--- config.mk ---
export PLATFORM = ihp-sg13g2
export DESIGN_NAME = fifo_burst_reader
export DESIGN_NICKNAME = d
export VERILOG_FILES = /design/src/rtl/fifo_pkg.sv /design/src/rtl/stream_buf2.sv /design/src/rtl/fifo_burst_reader.sv
export SDC_FILE = /design/constraint.sdc
export NUM_CORES = 1
export LEC_CHECK = 0
export BUFFER_PORTS_ARGS = -buffer_cell sg13g2_buf_2
export CAP_MARGIN = 10
export CORE_UTILIZATION = 45
export DETAILED_ROUTE_END_ITERATION = 8
export HOLD_SLACK_MARGIN = 0.1
export PLACE_DENSITY = 0.69
export SLEW_MARGIN = 25
export SYNTH_ARGS = -nofsm -noshare
export SYNTH_HDL_FRONTEND = slang
export SYNTH_SLANG_ARGS = --single-unit
export TNS_END_PERCENT = 50
--- constraint.sdc ---
create_clock -name clk -period 2.2 [get_ports clk]
set_input_delay 0 -clock clk [delete_from_list [all_inputs] [get_ports clk]]
set_output_delay 0 -clock clk [all_outputs]
set_load 0.005 [all_outputs]
--- src/rtl/fifo_pkg.sv ---
// fifo_pkg: shared types and constants for the async FIFO read side.
// Provides the burst-reader state encoding, the default FIFO word width
// (shared with the FIFO instance) and a counter-width helper.
package fifo_pkg;

    localparam int FIFO_DATA_WIDTH = 32;

    typedef enum logic [1:0] {
        IDLE   = 2'd0,
        RUN    = 2'd1,
        FINISH = 2'd2
    } rd_state_t;

    // Index width for a counter over 0..n-1; never narrower than 1 bit.
    function automatic int idx_width(input int n);
        return (n > 1) ? $clog2(n) : 1;
    endfunction

endpackage

--- src/rtl/stream_buf2.sv ---
// stream_buf2: 2-entry {last,data} FIFO whose head is registered.
// Ports: clk, rst (async, active-high); push/push_last/push_data write side;
// pop read side; count = occupancy 0..2; head_valid/head_last/head_data
// are the registered head entry.
module stream_buf2
    import fifo_pkg::*;
#(
    parameter int DATA_WIDTH = FIFO_DATA_WIDTH
) (
    input  logic                  clk,
    input  logic                  rst,
    input  logic                  push,
    input  logic                  push_last,
    input  logic [DATA_WIDTH-1:0] push_data,
    input  logic                  pop,
    output logic [1:0]            count,
    output logic                  head_valid,
    output logic                  head_last,
    output logic [DATA_WIDTH-1:0] head_data
);

    logic [DATA_WIDTH-1:0] d0_q;
    logic [DATA_WIDTH-1:0] d1_q;
    logic                  l0_q;
    logic                  l1_q;
    logic [1:0]            cnt_q;
    logic                  do_pop;
    logic                  do_push;

    assign do_pop  = pop & (cnt_q != 2'd0);
    // A push into a full buffer is only accepted alongside a pop.
    assign do_push = push & ((cnt_q != 2'd2) | do_pop);

    always_ff @(posedge clk or posedge rst) begin
        if (rst) begin
            d0_q  <= '0;
            d1_q  <= '0;
            l0_q  <= 1'b0;
            l1_q  <= 1'b0;
            cnt_q <= 2'd0;
        end else begin
            unique case ({do_push, do_pop})
                2'b10: begin
                    if (cnt_q == 2'd0) begin
                        d0_q <= push_data;
                        l0_q <= push_last;
                    end else begin
                        d1_q <= push_data;
                        l1_q <= push_last;
                    end
                    cnt_q <= cnt_q + 2'd1;
                end
                2'b01: begin
                    // Keep the head stable when draining the last entry.
                    if (cnt_q == 2'd2) begin
                        d0_q <= d1_q;
                        l0_q <= l1_q;
                    end
                    cnt_q <= cnt_q - 2'd1;
                end
                2'b11: begin
                    if (cnt_q == 2'd1) begin
                        d0_q <= push_data;
                        l0_q <= push_last;
                    end else begin
                        d0_q <= d1_q;
                        l0_q <= l1_q;
                        d1_q <= push_data;
                        l1_q <= push_last;
                    end
                end
                default: begin
                end
            endcase
        end
    end

    assign count      = cnt_q;
    assign head_valid = (cnt_q != 2'd0);
    assign head_last  = l0_q;
    assign head_data  = d0_q;

endmodule

--- src/rtl/fifo_burst_reader.sv ---
// fifo_burst_reader: pops the async FIFO read port and emits a valid/ready
// stream tagged with m_last every BURST_LEN words; stops only on bursts.
// Ports: clk, rst (async, active-high), en run request; fifo_rd_en/
// fifo_rd_data/fifo_rd_empty FIFO read side; m_valid/m_ready/m_data/m_last
// output stream; burst_count completed bursts; busy activity flag.
module fifo_burst_reader
    import fifo_pkg::*;
#(
    parameter int DATA_WIDTH = FIFO_DATA_WIDTH,
    parameter int BURST_LEN  = 8,
    parameter int CNT_WIDTH  = 16
) (
    input  logic                  clk,
    input  logic                  rst,
    input  logic                  en,
    output logic                  fifo_rd_en,
    input  logic [DATA_WIDTH-1:0] fifo_rd_data,
    input  logic                  fifo_rd_empty,
    output logic                  m_valid,
    input  logic                  m_ready,
    output logic [DATA_WIDTH-1:0] m_data,
    output logic                  m_last,
    output logic [CNT_WIDTH-1:0]  burst_count,
    output logic                  busy
);

    localparam int            IW       = idx_width(BURST_LEN);
    localparam logic [IW-1:0] LAST_IDX = IW'(BURST_LEN - 1);

    rd_state_t            state_q;
    rd_state_t            state_d;
    logic [IW-1:0]        issue_cnt_q;
    logic [IW-1:0]        issue_cnt_d;
    logic                 issue_last;
    logic                 inflight_q;
    logic                 inflight_last_q;
    logic [1:0]           count;
    logic [2:0]           occupancy;
    logic                 pop;
    logic [CNT_WIDTH-1:0] burst_cnt_q;

    assign pop        = m_valid & m_ready;
    assign occupancy  = {1'b0, count} + {2'b00, inflight_q};
    assign issue_last = (issue_cnt_q == LAST_IDX);

    // Credit check: count + inflight - pop < 2, kept non-negative.
    assign fifo_rd_en = (state_q != IDLE) & ~fifo_rd_empty
                      & (occupancy < (3'd2 + {2'b00, pop}));

    // The stop decision looks at the post-issue count so that a read issued
    // in the same cycle as the stop is always followed by the rest of its
    // burst rather than leaving a split burst behind.
    always_comb begin
        state_d     = state_q;
        issue_cnt_d = issue_cnt_q;
        if (fifo_rd_en) begin
            issue_cnt_d = issue_last ? '0 : issue_cnt_q + 1'b1;
        end
        unique case (state_q)
            IDLE: begin
                if (en) begin
                    state_d = RUN;
                end
            end
            RUN: begin
                if (!en) begin
                    state_d = (issue_cnt_d == '0) ? IDLE : FINISH;
                end
            end
            FINISH: begin
                if (issue_cnt_d == '0) begin
                    state_d = IDLE;
                end
            end
            default: state_d = IDLE;
        endcase
    end

    always_ff @(posedge clk or posedge rst) begin
        if (rst) begin
            state_q <= IDLE;
        end else begin
            state_q <= state_d;
        end
    end

    always_ff @(posedge clk or posedge rst) begin
        if (rst) begin
            issue_cnt_q     <= '0;
            inflight_q      <= 1'b0;
            inflight_last_q <= 1'b0;
            burst_cnt_q     <= '0;
        end else begin
            issue_cnt_q     <= issue_cnt_d;
            inflight_q      <= fifo_rd_en;
            inflight_last_q <= fifo_rd_en & issue_last;
            if (pop && m_last) begin
                burst_cnt_q <= burst_cnt_q + 1'b1;
            end
        end
    end

    // The word read last cycle arrives now; the credit rule guarantees room.
    stream_buf2 #(
        .DATA_WIDTH (DATA_WIDTH)
    ) u_buf (
        .clk        (clk),
        .rst        (rst),
        .push       (inflight_q),
        .push_last  (inflight_last_q),
        .push_data  (fifo_rd_data),
        .pop        (pop),
        .count      (count),
        .head_valid (m_valid),
        .head_last  (m_last),
        .head_data  (m_data)
    );

    assign burst_count = burst_cnt_q;
    assign busy        = (state_q != IDLE) | (count != 2'd0) | inflight_q;

endmodule
## Word level (Yosys, flattened, before mapping)

Cells that the tools add are included.

| storage, ports and cells | value |
|---|---|
| flip-flop bits (word level) | 91 |
| input bits | 37 |
| output and inout port bits | 52 |

| cells by class | value |
|---|---|
| $add $sub $neg | 6 |
| order comparisons | 1 |
| equal/unequal tests | 16 |
| muxes and demuxes | 22 |
| bitwise operators | 10 |
| reductions and logical operators | 12 |

Operators by type and width:

| operator | count |
|---|---|
| $mux W32 | 5 |
| $pmux W32 S3 | 1 |
| $pmux W32 S2 | 1 |
| $add A16 B1 Y16 const B | 1 |
| $ne A2 B2 Y1 const B | 6 |
| $reduce_and A3 Y1 | 3 |
| $eq A2 B2 Y1 const B | 4 |
| $mux W2 | 4 |
| $reduce_bool A2 Y1 | 4 |
| $and A1 B1 Y1 | 6 |
| $eq A2 B1 Y1 const B | 3 |
| $mux W3 | 2 |
| $pmux W2 S3 | 1 |
| $mux W1 | 5 |
| $logic_not A2 Y1 | 2 |
| $ne A2 B1 Y1 const B | 2 |
| $pmux W2 S2 | 1 |
| $add A2 B1 Y3 | 1 |
| $add A2 B1 Y3 const A | 1 |
| $add A3 B1 Y3 const B | 1 |
| $eq A3 B3 Y1 const B | 1 |
| $logic_not A3 Y1 | 1 |
| $lt A3 B3 Y1 | 1 |
| $or A1 B1 Y1 | 3 |
| 7 further kinds | 7 |

## Logic depth before layout (Yosys ltp)

Gate-level depths: netlist of the first run.

| logic depth | value |
|---|---|
| depth after elaboration | 10 |
| depth in mapped cells | 7 |

## Modules after synthesis

Synthesis of the first run repeated with hierarchy kept, for this count alone.

| unflattened totals | value |
|---|---|
| cells, all modules | 293 |
| area total of the unflattened synthesis | 7575.1 sq um |

By module, submodules not included:

| module | times used | cells an instance | area each (sq um) | sequential area each (sq um) |
|---|---|---|---|---|
| stream_buf2 | 1 | 200 | 5719.0 | 3331.2 |
| fifo_burst_reader | 1 | 93 | 1856.1 | 1126.7 |

## Least setup slack after synthesis of the first run

OpenSTA, ideal clock, no wires.

| timing path | value |
|---|---|
| path kind | reg2reg |
| from | register burst_cnt_q[0] (netlist: burst_count[0]) |
| to | register burst_cnt_q[14] (netlist: burst_count[14]) |
| data arrival time | 992 ps |
| path slack | 1086 ps |
| stages on the path, launching flop included | 5 |
| path buffers | 0 |
| clock period less this slack | 1114 ps |
| cell sequence | dfrbpq_1 > nand4_1 > nor4_2 > nand4_1 > xnor2_1 |

| on the way | value |
|---|---|
| word-level cells in the longest chain between the ends | 1 |

Ends and longest elaborated chain:

| element | line | source |
|---|---|---|
| start: declaration | fifo_burst_reader.sv:40 | `logic [CNT_WIDTH-1:0] burst_cnt_q;` |
| start signal: assignment | fifo_burst_reader.sv:98 | `burst_cnt_q <= burst_cnt_q + 1'b1;` |
| $add A16 B1 Y16 | fifo_burst_reader.sv:98 |  |

No other way between the ends.
A chain may end at the register's enable or synchronous reset.

## Final worst setup path of the first run

| timing path | value |
|---|---|
| from | register u_buf.cnt_q[0] (netlist: u_buf.count[0]) |
| to | output port fifo_rd_en |

| on the way | value |
|---|---|
| word-level cells in the longest chain between the ends | 5 |
| elaborated cells between the ends (all ways) | 6 |
| those cells by class | 2 x add/sub; 1 x order compare; 2 x bitwise; 1 x reduce/logical |

Ends and longest elaborated chain:

| element | line | source |
|---|---|---|
| start: declaration | stream_buf2.sv:26 | `logic [1:0] cnt_q;` |
| start signal: assignment | stream_buf2.sv:51 | `cnt_q <= cnt_q + 2'd1;` |
| start signal: assignment | stream_buf2.sv:59 | `cnt_q <= cnt_q - 2'd1;` |
| $reduce_bool A2 Y1 | stream_buf2.sv:79 | `assign head_valid = (cnt_q != 2'd0);` |
| $and A1 B1 Y1 | fifo_burst_reader.sv:42 | `assign pop = m_valid & m_ready;` |
| $add A2 B1 Y3 | fifo_burst_reader.sv:48 | `& (occupancy < (3'd2 + {2'b00, pop}));` |
| $lt A3 B3 Y1 * | fifo_burst_reader.sv:48 |  |
| $and A1 B1 Y1 * | fifo_burst_reader.sv:48 |  |
| end: declaration | fifo_burst_reader.sv:16 | `output logic fifo_rd_en,` |

Every way passes the cells marked *; elsewhere a longest branch is shown, timed or not.

==> metrics, run 1 <==
I/O pin total 89; DR iter-0 viols 112; # clock sinks a little over 90; Placed Area 0.00810 mm2; share of power burned in registers 60.5%; Max Buffers Root-to-Sink 2; pins over their slew limit 0; Worst EP required 2.20 ns; Hold Vio Cnt, Final 0; fin util around 58%; Area Overhead vs Synth 27.0%; total CTS buffers 17; DP HPWL 8800 um; Post-Syn Area per Cell about 26 um2; # port buffers 88; Peak VDD IR 0.00636 V; Clock Root Buffer buf_4; initial antenna violation count 0; Seq cells post-synth 91; Initial DRT Pass Iterations 4; Core ar. 0.0157 mm2; outcome finished, violations left; ANT cells 0; FP Rows 33; CTS resizes 0; depth of the CTS H-tree 4; top cells by area, synth dfrbpq_1 62%, mux2_1 25%, xnor2_1 3.2%, buf_2 1.5%, nand2_1 0.91%; Synth cell types 22; Initial Util approximately 46%; net switching power 1.07 mW; die area 0.0260 mm2; Final Cell Area 0.00912 mm2; combinational share of power 22.5%; grt ovf 0; max-fanout violation count 1; highest clock rate 0.655 GHz; crit path max fanout 6; Vias 2516; pwr/cell area 615 mW/mm2; failing checks fanout limit; Setup crit start kind flip-flop; Finish-stage setup viols 0; clock latency on the worst-skew pair approximately 0.34 ns; # DRC 0; RSZ-0062 raised after global routing false; Slew @ Worst Pin about 0.53 ns; Mapped Cells 280; Die W 161 um; vias in the first global route 2817; routed wire length per instance 26.3 um; PnR Total Power 5.61 mW; final worst path period share 69.4%; Slew HR 78.7%; Post-DRT Antenna Nets 0; clk slew on worst S/H paths approximately 0.040 ns; leak pwr about 480 nW; share of the synthesized area in the top cell type 62.1%; Seq/Total Area, Yosys about 62%; yosys warns 1; setup TNS 0 ns; total wire length 11700 um; max cap viols 0; cts hold-fix bufs 37; Clk network pwr share ~17%; share of layout cells above drive strength 1 24.9%; Placer Congestion 0.521; critical path class reg -> out; Vias/cell about 5.7; Nets 479; Critical Path Sink Type primary output; TritonCTS clock tree done; largest net degree at the start of global routing 17; internal power 4.53 mW; cell area after synthesis just over 0.007 mm2; switching share of power 19.2%; gr usage total 6.40%; final worst path period need 1.53 ns; Critical Path AT 1.53 ns; first-pass GRT wire length roughly 18000 um; synthesized net count 317; setup bufs post-CTS 0; worst hold-check path type in -> reg; clk_skew 0.00684 ns; Tap Count 0; DIE HEIGHT approximately 160 um; leading area contributor after synthesis dfrbpq_1
## layer usage
metal / global-route usage [%] / up-vias / wire, um
Metal4: 0 / 0 / 42
Metal1: - / 1393 / -
Metal5: 0 / - / 0
Metal3: 10.7 / 10 / 5500
Metal2: 15.4 / 1113 / 6170
## worst max-delay path: stages, from the launching register on
cell and delay (ns):
dfrbpq_1 0.21, nand2b_1 0.12, a221oi_1 0.14, dlygate4sd3_1 0.45, nand2_1 0.12, inv_1 0.06
buf_2 0.08
## power by group through the flow
stage | clock (mW) | combinational, mW | sequential (mW)
final | 0.955 | 1.26 | 3.39
after global routing | 1.05 | 1.39 | 3.45
after CTS | 0.978 | 1.28 | 3.40
after detailed placement | 0 | 1.24 | 3.42
after global placement | 0 | 1.21 | 3.41
after floorplan | 0 | 0.826 | 3.36
## cells in the mapped netlist
library cell and count:
nand3_1 7, mux2_1 99, and3_1 2, nand4_1 5, and2_1 3, nor2b_1 3, buf_2 12, a221oi_1 2
nor3_1 4, nor4_2 1, inv_1 6, xnor2_1 16, nand2_1 9, buf_1 1, and4_1 2, a21oi_1 3
nor2_1 4, nand2b_1 2, xor2_1 3, dfrbpq_1 91, o21ai_1 4, or4_1 1
## cells by family (layout without fill, tap and decap cells)
kind of cell           Yosys count  after routing  share of synthesized area (%)
flip-flops                      91             91                           62.1
AND/OR/NAND/NOR                 43             43                           5.73
buffers and inverters           19            184                           2.07
AO/OA/AOI/OAI                    9              9                           1.29
multiplexers                    99             99                           25.0
XOR/XNOR                        19             19                           3.84
## cell type report
type / instances / area [um2]
clock inverter: 5 / 27.2
timing repair buffer: 156 / 1640
clock buffer: 17 / 392
multi-input combinational: 170 / 2580
sequential: 91 / 4460
fill: 774 / 6560
inverter: 6 / 32.7
## through the flow
step | hold WS (ns) | std cells | setup WS, ns
6_report | 0.198 | 445 | 0.673
5_1_grt | 0.168 | 445 | 0.528
4_1_cts | 0.185 | 445 | 0.684
3_5_place_dp | 0.167 | 386 | 0.713
3_3_place_gp | 0.164 | 386 | 0.718
2_1_floorplan | 0.0921 | 280 | 0.421
## sequential cells by signal, summed over array words and instances (netlist names)
name / count
u_buf.count: 2
u_buf.head_data: 32
u_buf.head_last: 1
u_buf.d1_q: 32
state_q: 2
burst_count: 16
inflight_q: 1
u_buf.l1_q: 1
inflight_last_q: 1
issue_cnt_q: 3
## layout by cell type (no fill, tap or decap)
| master | count |
|---|---|
| inv_1 | 11 |
| xnor2_1 | 16 |
| dlygate4sd3_1 | 37 |
| or4_1 | 1 |
| dfrbpq_1 | 91 |
| and3_1 | 2 |
| xor2_1 | 3 |
| nor2_1 | 4 |
| buf_8 | 16 |
| buf_4 | 1 |
| nor3_1 | 4 |
| and2_1 | 3 |
| nor4_2 | 1 |
| nand3_1 | 7 |
| a221oi_1 | 2 |
| nor2b_1 | 3 |
| nand2b_1 | 2 |
| nand2_1 | 9 |
| and4_1 | 2 |
| buf_1 | 26 |
| o21ai_1 | 4 |
| buf_2 | 93 |
| nand4_1 | 5 |
| mux2_1 | 99 |
| a21oi_1 | 3 |
## worst paths after layout
kind | to | depth (start not counted) | startpoint | slack (ns)
max in group asynchronous | burst_count[1]$_DFFE_PP0P_ | 6 | rst | 1.14
worst min register to register | burst_count[15]$_DFFE_PP0P_ | 1 | burst_count[15]$_DFFE_PP0P_ | 0.28
min in group asynchronous | u_buf.head_data[11]$_DFFE_PP0P_ | 3 | rst | 0.37
worst max-delay path | fifo_rd_en | 6 | u_buf.count[0]$_DFFE_PP0P_ | 0.67
worst min-delay path | state_q[0]$_DFFE_PP0P_ | 4 | en | 0.20
worst max register to register | u_buf.head_data[23]$_DFFE_PP0P_ | 5 | u_buf.count[0]$_DFFE_PP0P_ | 0.71
No activity file was read; power rests on OpenSTA's default activity.
==> run 2, diff against run 1 <==
--- a/config.mk
+++ b/config.mk
@@ -10,7 +10,7 @@
 export CORE_UTILIZATION = 45
 export DETAILED_ROUTE_END_ITERATION = 8
 export HOLD_SLACK_MARGIN = 0.1
-export PLACE_DENSITY = 0.69
+export PLACE_DENSITY = 0.72
 export SLEW_MARGIN = 25
 export SYNTH_ARGS = -nofsm -noshare
 export SYNTH_HDL_FRONTEND = slang
==> constraint.sdc (replaced) <==
create_clock -name clk -period 1.3 [get_ports clk]
set_input_delay 0 -clock clk [delete_from_list [all_inputs] [get_ports clk]]
set_output_delay 0 -clock clk [all_outputs]
set_load 0.005 [all_outputs]
==> metrics, run 2 (synthesized netlist as in run 1, its figures left out) <==
Metal2 Wirelength 7080 um (was 6170 um); # port buffers 88 (unchanged); Core ar. 0.0157 mm2 (unchanged); Worst Hold End state_q[0]$_DFFE_PP0P_ (unchanged); length of routed Metal3 wiring 5430 um (was 5500 um); Hold Crit Start en (unchanged); Vias/cell 5.80 (was 5.65); Tap Count 0 (unchanged); Max Buffers Root-to-Sink 2 (unchanged); I/O pin total 89 (unchanged); DR top layer Metal4 (unchanged); critical path class reg -> out (unchanged); max-fanout violation count 1 (unchanged); Peak VDD IR 0.0104 V (was 0.00636 V); # clock sinks 91 (unchanged); total wire length 12500 um (was 11700 um); first-pass GRT wire length 19900 um (was 18400 um); outcome finished, violations left (unchanged); Placed Area 0.00826 mm2 (was 0.00810 mm2); highest clock rate 0.841 GHz; Final Cell Area 0.00932 mm2 (was 0.00912 mm2); Finish-stage setup viols 0 (unchanged); r2r endpoint u_buf.head_data[5]$_DFFE_PP0P_ (was u_buf.head_data[23]$_DFFE_PP0P_); pwr/cell area 1040 mW/mm2 (was 615 mW/mm2); Area Overhead vs Synth 29.7% (was 27.0%); depth of the CTS H-tree 4 (unchanged); worst hold-check path type in -> reg (unchanged); Slew @ Worst Pin 0.232 ns (was 0.533 ns); Worst EP required 1.30 ns (was 2.20 ns); Initial Util 45.8% (unchanged); die area 0.0260 mm2 (unchanged); Critical Path Sink Type primary output (unchanged); Die W 161 um (unchanged); leak pwr 474 nW (was 483 nW); FP Rows 33 (unchanged); largest net degree at the start of global routing 17 (unchanged); Placer Congestion 0.512 (was 0.521); Vias 2651 (was 2516); Slew HR 90.7% (was 78.7%); TritonCTS clock tree done (unchanged); DR iter-0 viols 113 (was 112); final worst path period need 1.19 ns; Min-Delay Path Depth 4 (unchanged); crit path max fanout 6 (unchanged); clk_skew 0.00397 ns (was 0.00684 ns); Hold Vio Cnt, Final 0 (unchanged); Clock Root Buffer buf_4 (unchanged); Setup crit start kind flip-flop (unchanged); combinational share of power 23.7% (was 22.5%); Nets 491 (was 479); FF-to-FF Start u_buf.count[0]$_DFFE_PP0P_ (unchanged); # DRC 0 (unchanged); Post-DRT Antenna Nets 0 (unchanged); gr usage total 6.76% (was 6.40%); final worst path period share 91.5%; DP HPWL 9060 um (was 8800 um); most frequent cells in the layout 99 x mux2_1, 93 x buf_2, 91 x dfrbpq_1 (unchanged); Critical Path AT 1.19 ns (was 1.53 ns); Clk network pwr share 17.1% (was 17.0%); Initial DRT Pass Iterations 4 (unchanged); switching share of power 19.6% (was 19.2%); internal power 7.78 mW (was 4.53 mW); clock latency on the worst-skew pair 0.33 ns (was 0.34 ns); initial antenna violation count 0 (unchanged); setup TNS 0 ns (unchanged); grt ovf 0 (unchanged); share of power burned in registers 59.2% (was 60.5%); vias in the first global route 2949 (was 2817); net switching power 1.90 mW (was 1.07 mW); failing checks fanout limit (unchanged); most common cell after layout, fill and taps aside mux2_1 (unchanged); ANT cells 0 (unchanged); Metal4 routed WL 31 um (was 42 um); Worst R2R Path Depth 6 (was 5); share of layout cells above drive strength 1 26.9% (was 24.9%); pins over their slew limit 0 (unchanged); R2R Setup Slk 0.14 ns (was 0.71 ns); routed wire length per instance 27.4 um (was 26.3 um); clk slew on worst S/H paths 0.04 ns (about the same); max cap viols 0 (unchanged); total CTS buffers 17 (unchanged); DIE HEIGHT 161 um (unchanged)
-- run 2: routing by layer --
layer	track usage (%)	up-vias
Metal4	0	0
Metal2	17.4	1224
Metal3	10.4	10
Metal1	-	1417
Metal5	0	-
-- run 2: worst max-delay path by stage --
stage	startpoint	to	slack, ns	cells after the start
2_1_floorplan	burst_count[0]$_DFFE_PP0P_	burst_count[14]$_DFFE_PP0P_	0.19	4
4_1_cts	u_buf.count[0]$_DFFE_PP0P_	fifo_rd_en	0.03	5
3_5_place_dp	burst_count[2]$_DFFE_PP0P_	burst_count[8]$_DFFE_PP0P_	0.05	5
3_3_place_gp	burst_count[2]$_DFFE_PP0P_	burst_count[10]$_DFFE_PP0P_	0.10	5
6_report	u_buf.count[0]$_DFFE_PP0P_	fifo_rd_en	0.11	5
5_1_grt	u_buf.count[0]$_DFFE_PP0P_	fifo_rd_en	-0.02	5
-- run 2: through the flow --
step	total power, mW	std cells	util (%)	worst slack (ns)	hold slack (ns)
after CTS	9.75	452	59.1	0.0305	0.181
after global routing	10.1	457	59.4	-0.0172	0.179
final	9.68	457	59.4	0.111	0.198
after detailed placement	8.01	394	52.6	0.0475	0.167
after global placement	7.94	394	52.6	0.104	0.168
after floorplan	7.07	280	-	0.186	0.0921
-- run 2: power by group through the flow --
stage,clock [mW],combinational (mW),sequential (mW)
after detailed placement,0,2.25,5.77
after floorplan,0,1.40,5.68
after global placement,0,2.20,5.74
after global routing,1.80,2.51,5.83
after CTS,1.69,2.32,5.74
final,1.66,2.29,5.73
-- run 2: layout make-up --
type,count,area [um2]
fillers,770,6370
flip-flops and latches,91,4460
multi-input cells,170,2590
repair buffers,168,1820
clock buffers,17,392
inverters,6,34.5
clock inverters,5,27.2
-- run 2: worst max-delay path: stages, from the launching register on --
cell      delay [ns]
dfrbpq_1        0.21
nand2b_1        0.13
a221oi_1        0.25
nand2_2         0.12
inv_1           0.06
buf_2           0.08
-- run 2: timing repair --
| action | CTS | global route |
|---|---|---|
| endpoints found under the hold margin | 95 | 0 |
| setup endpoints to repair | 0 | 35 |
| gates resized for setup | 0 | 4 |
| setup buffers | 0 | 5 |
| hold buffers | 36 | 0 |
==> run 3, diff against run 2 <==
--- a/config.mk
+++ b/config.mk
@@ -10,7 +10,7 @@
 export CORE_UTILIZATION = 45
 export DETAILED_ROUTE_END_ITERATION = 8
 export HOLD_SLACK_MARGIN = 0.1
-export PLACE_DENSITY = 0.72
+export PLACE_DENSITY = 0.74
 export SLEW_MARGIN = 25
 export SYNTH_ARGS = -nofsm -noshare
 export SYNTH_HDL_FRONTEND = slang
==> metrics, run 3 (synthesized netlist as in run 1, its figures left out) <==
Critical Path Sink Type primary output (unchanged); Finish-stage setup viols 0 (unchanged); Post-DRT Antenna Nets 0 (unchanged); worst hold-check path type in -> reg (unchanged); length of routed Metal3 wiring 5260 um (was 5430 um); depth of the CTS H-tree 4 (unchanged); pwr/cell area 1030 mW/mm2 (was 1040 mW/mm2); TritonCTS clock tree done (unchanged); vias in the first global route 2913 (was 2949); # port buffers 88 (unchanged); crit path max fanout 6 (unchanged); max-fanout violation count 1 (unchanged); Clock Root Buffer buf_4 (unchanged); routed wire length per instance 27.4 um (about the same); final worst path period share 93.9% (was 91.5%); Hold WS 0.211 ns (was 0.198 ns); first-pass GRT wire length 19600 um (was 19900 um); setup TNS 0 ns (unchanged); die area 0.0260 mm2 (unchanged); Placer Congestion 0.516 (was 0.512); Vias 2666 (was 2651); Hold Vio Cnt, Final 0 (unchanged); Tap Count 0 (unchanged); outcome finished, violations left (unchanged); Max Buffers Root-to-Sink 2 (unchanged); CP bufs+invs 2 (unchanged); Setup crit start kind flip-flop (unchanged); final worst path period need 1.22 ns (was 1.19 ns); largest net degree at the start of global routing 17 (unchanged); # clock sinks 91 (unchanged); most frequent cells in the layout 99 x mux2_1, 95 x buf_2, 90 x dfrbpq_1 (was 99 x mux2_1, 93 x buf_2, 91 x dfrbpq_1); Metal2 Wirelength 7140 um (was 7080 um); RSZ-0062 raised after global routing true; failing checks fanout limit (unchanged); grt ovf 0 (unchanged); FF-to-FF Start u_buf.count[0]$_DFFE_PP0P_ (unchanged); Area Overhead vs Synth 29.2% (was 29.7%); initial antenna violation count 0 (unchanged); Initial Util 45.8% (unchanged); Core ar. 0.0157 mm2 (unchanged); DP HPWL 9210 um (was 9060 um); share of layout cells above drive strength 1 26.3% (was 26.9%); clk slew on worst S/H paths 0.04 ns (about the same); Critical Path AT 1.22 ns (was 1.19 ns); critical path cell sequence nand2b_1, a221oi_1, nand2_2, inv_1, buf_2 (unchanged); leak pwr 479 nW (was 474 nW); Crit-path slowest cell a221oi_1 (unchanged); DR iter-0 viols 109 (was 113); Slew HR 88.6% (was 90.7%); total CTS buffers 17 (unchanged); Hold Crit Start en (unchanged); ANT cells 0 (unchanged); DIE HEIGHT 161 um (unchanged); I/O pin total 89 (unchanged); family with the most delay on the worst path compound AO/OA/AOI/OAI gates (was simple AND/OR/NAND/NOR gates); Slowest Stage Delay on Critical Path 0.28 ns (was 0.25 ns); critical path class reg -> out (unchanged); gr usage total 6.75% (was 6.76%); clk_skew 0.00554 ns (was 0.00397 ns); clock latency on the worst-skew pair 0.33 ns (about the same); Metal4 routed WL 202 um (was 31 um); most common cell after layout, fill and taps aside mux2_1 (unchanged); highest clock rate 0.820 GHz (was 0.841 GHz); Slew @ Worst Pin 0.286 ns (was 0.232 ns); beginning of the critical path u_buf.count[0]$_DFFE_PP0P_ (unchanged); max cap viols 0 (unchanged); pins over their slew limit 0 (unchanged); Peak VDD IR 0.0126 V (was 0.0104 V); Initial DRT Pass Iterations 4 (unchanged); total wire length 12600 um (was 12500 um); FP Rows 33 (unchanged); Vias/cell 5.80 (about the same); Die W 161 um (unchanged); Worst EP required 1.30 ns (about the same); Nets 494 (was 491); # DRC 0 (unchanged)
==> run 3: cell type report <==
| type | instances | area, um2 |
|---|---|---|
| sequential | 91 | 4460 |
| timing repair buffer | 171 | 1790 |
| fill | 761 | 6400 |
| multi-input combinational | 170 | 2580 |
| clock inverter | 5 | 27.2 |
| inverter | 6 | 34.5 |
| clock buffer | 17 | 392 |
==> run 3: metal layers <==
layer | track usage, % | part of all wire, % | vias up
Metal5 | 0 | 0 | -
Metal4 | 0 | 1.6 | 0
Metal3 | 9.95 | 42 | 30
Metal2 | 18.0 | 57 | 1212
Metal1 | - | - | 1424
==> run 3: worst paths after layout <==
kind,slack [ns],depth (start not counted),to
min,0.21,4,state_q[0]$_DFFE_PP0P_
max,0.08,5,fifo_rd_en
min reg2reg,0.28,1,burst_count[15]$_DFFE_PP0P_
min in group asynchronous,0.46,4,issue_cnt_q[2]$_DFF_PP0_
max reg2reg,0.11,6,u_buf.head_data[20]$_DFFE_PP0P_
max in group asynchronous,0.46,5,u_buf.d1_q[19]$_DFFE_PP0P_
==> run 3: worst min-delay path: stages <==
cell and delay [ns]:
dlygate4sd3_1 0.36, buf_2 0.08, inv_1 0.04, nor2_1 0.03
==> run 3: where the power goes <==
part,total [mW],internal (mW),switching (mW)
Clock,1.63,0.939,0.687
Sequential,5.73,5.33,0.396
Combinational,2.24,1.46,0.783
==> run 3: stage by stage <==
| stage | utilization, % | cell area, um2 | instances | setup WS, ns | power, mW |
|---|---|---|---|---|---|
| 6_report | 59.2 | 9280 | 460 | 0.0798 | 9.60 |
| 5_1_grt | 59.2 | 9280 | 460 | -0.0636 | 10.1 |
| 3_3_place_gp | 52.5 | 8230 | 397 | 0.0683 | 7.88 |
| 2_1_floorplan | - | 7190 | 280 | 0.186 | 7.07 |
| 4_1_cts | 58.9 | 9240 | 455 | 0.0202 | 9.69 |
| 3_5_place_dp | 52.5 | 8230 | 397 | 0.0524 | 7.97 |
==> run 3: repair_timing <==
| item | CTS | global route |
|---|---|---|
| hold endpoints to repair | 96 | 0 |
| hold buffers | 36 | 0 |
| endpoints found under the setup margin | 0 | 21 |
| resized for setup | 0 | 4 |
| setup buffers | 0 | 5 |
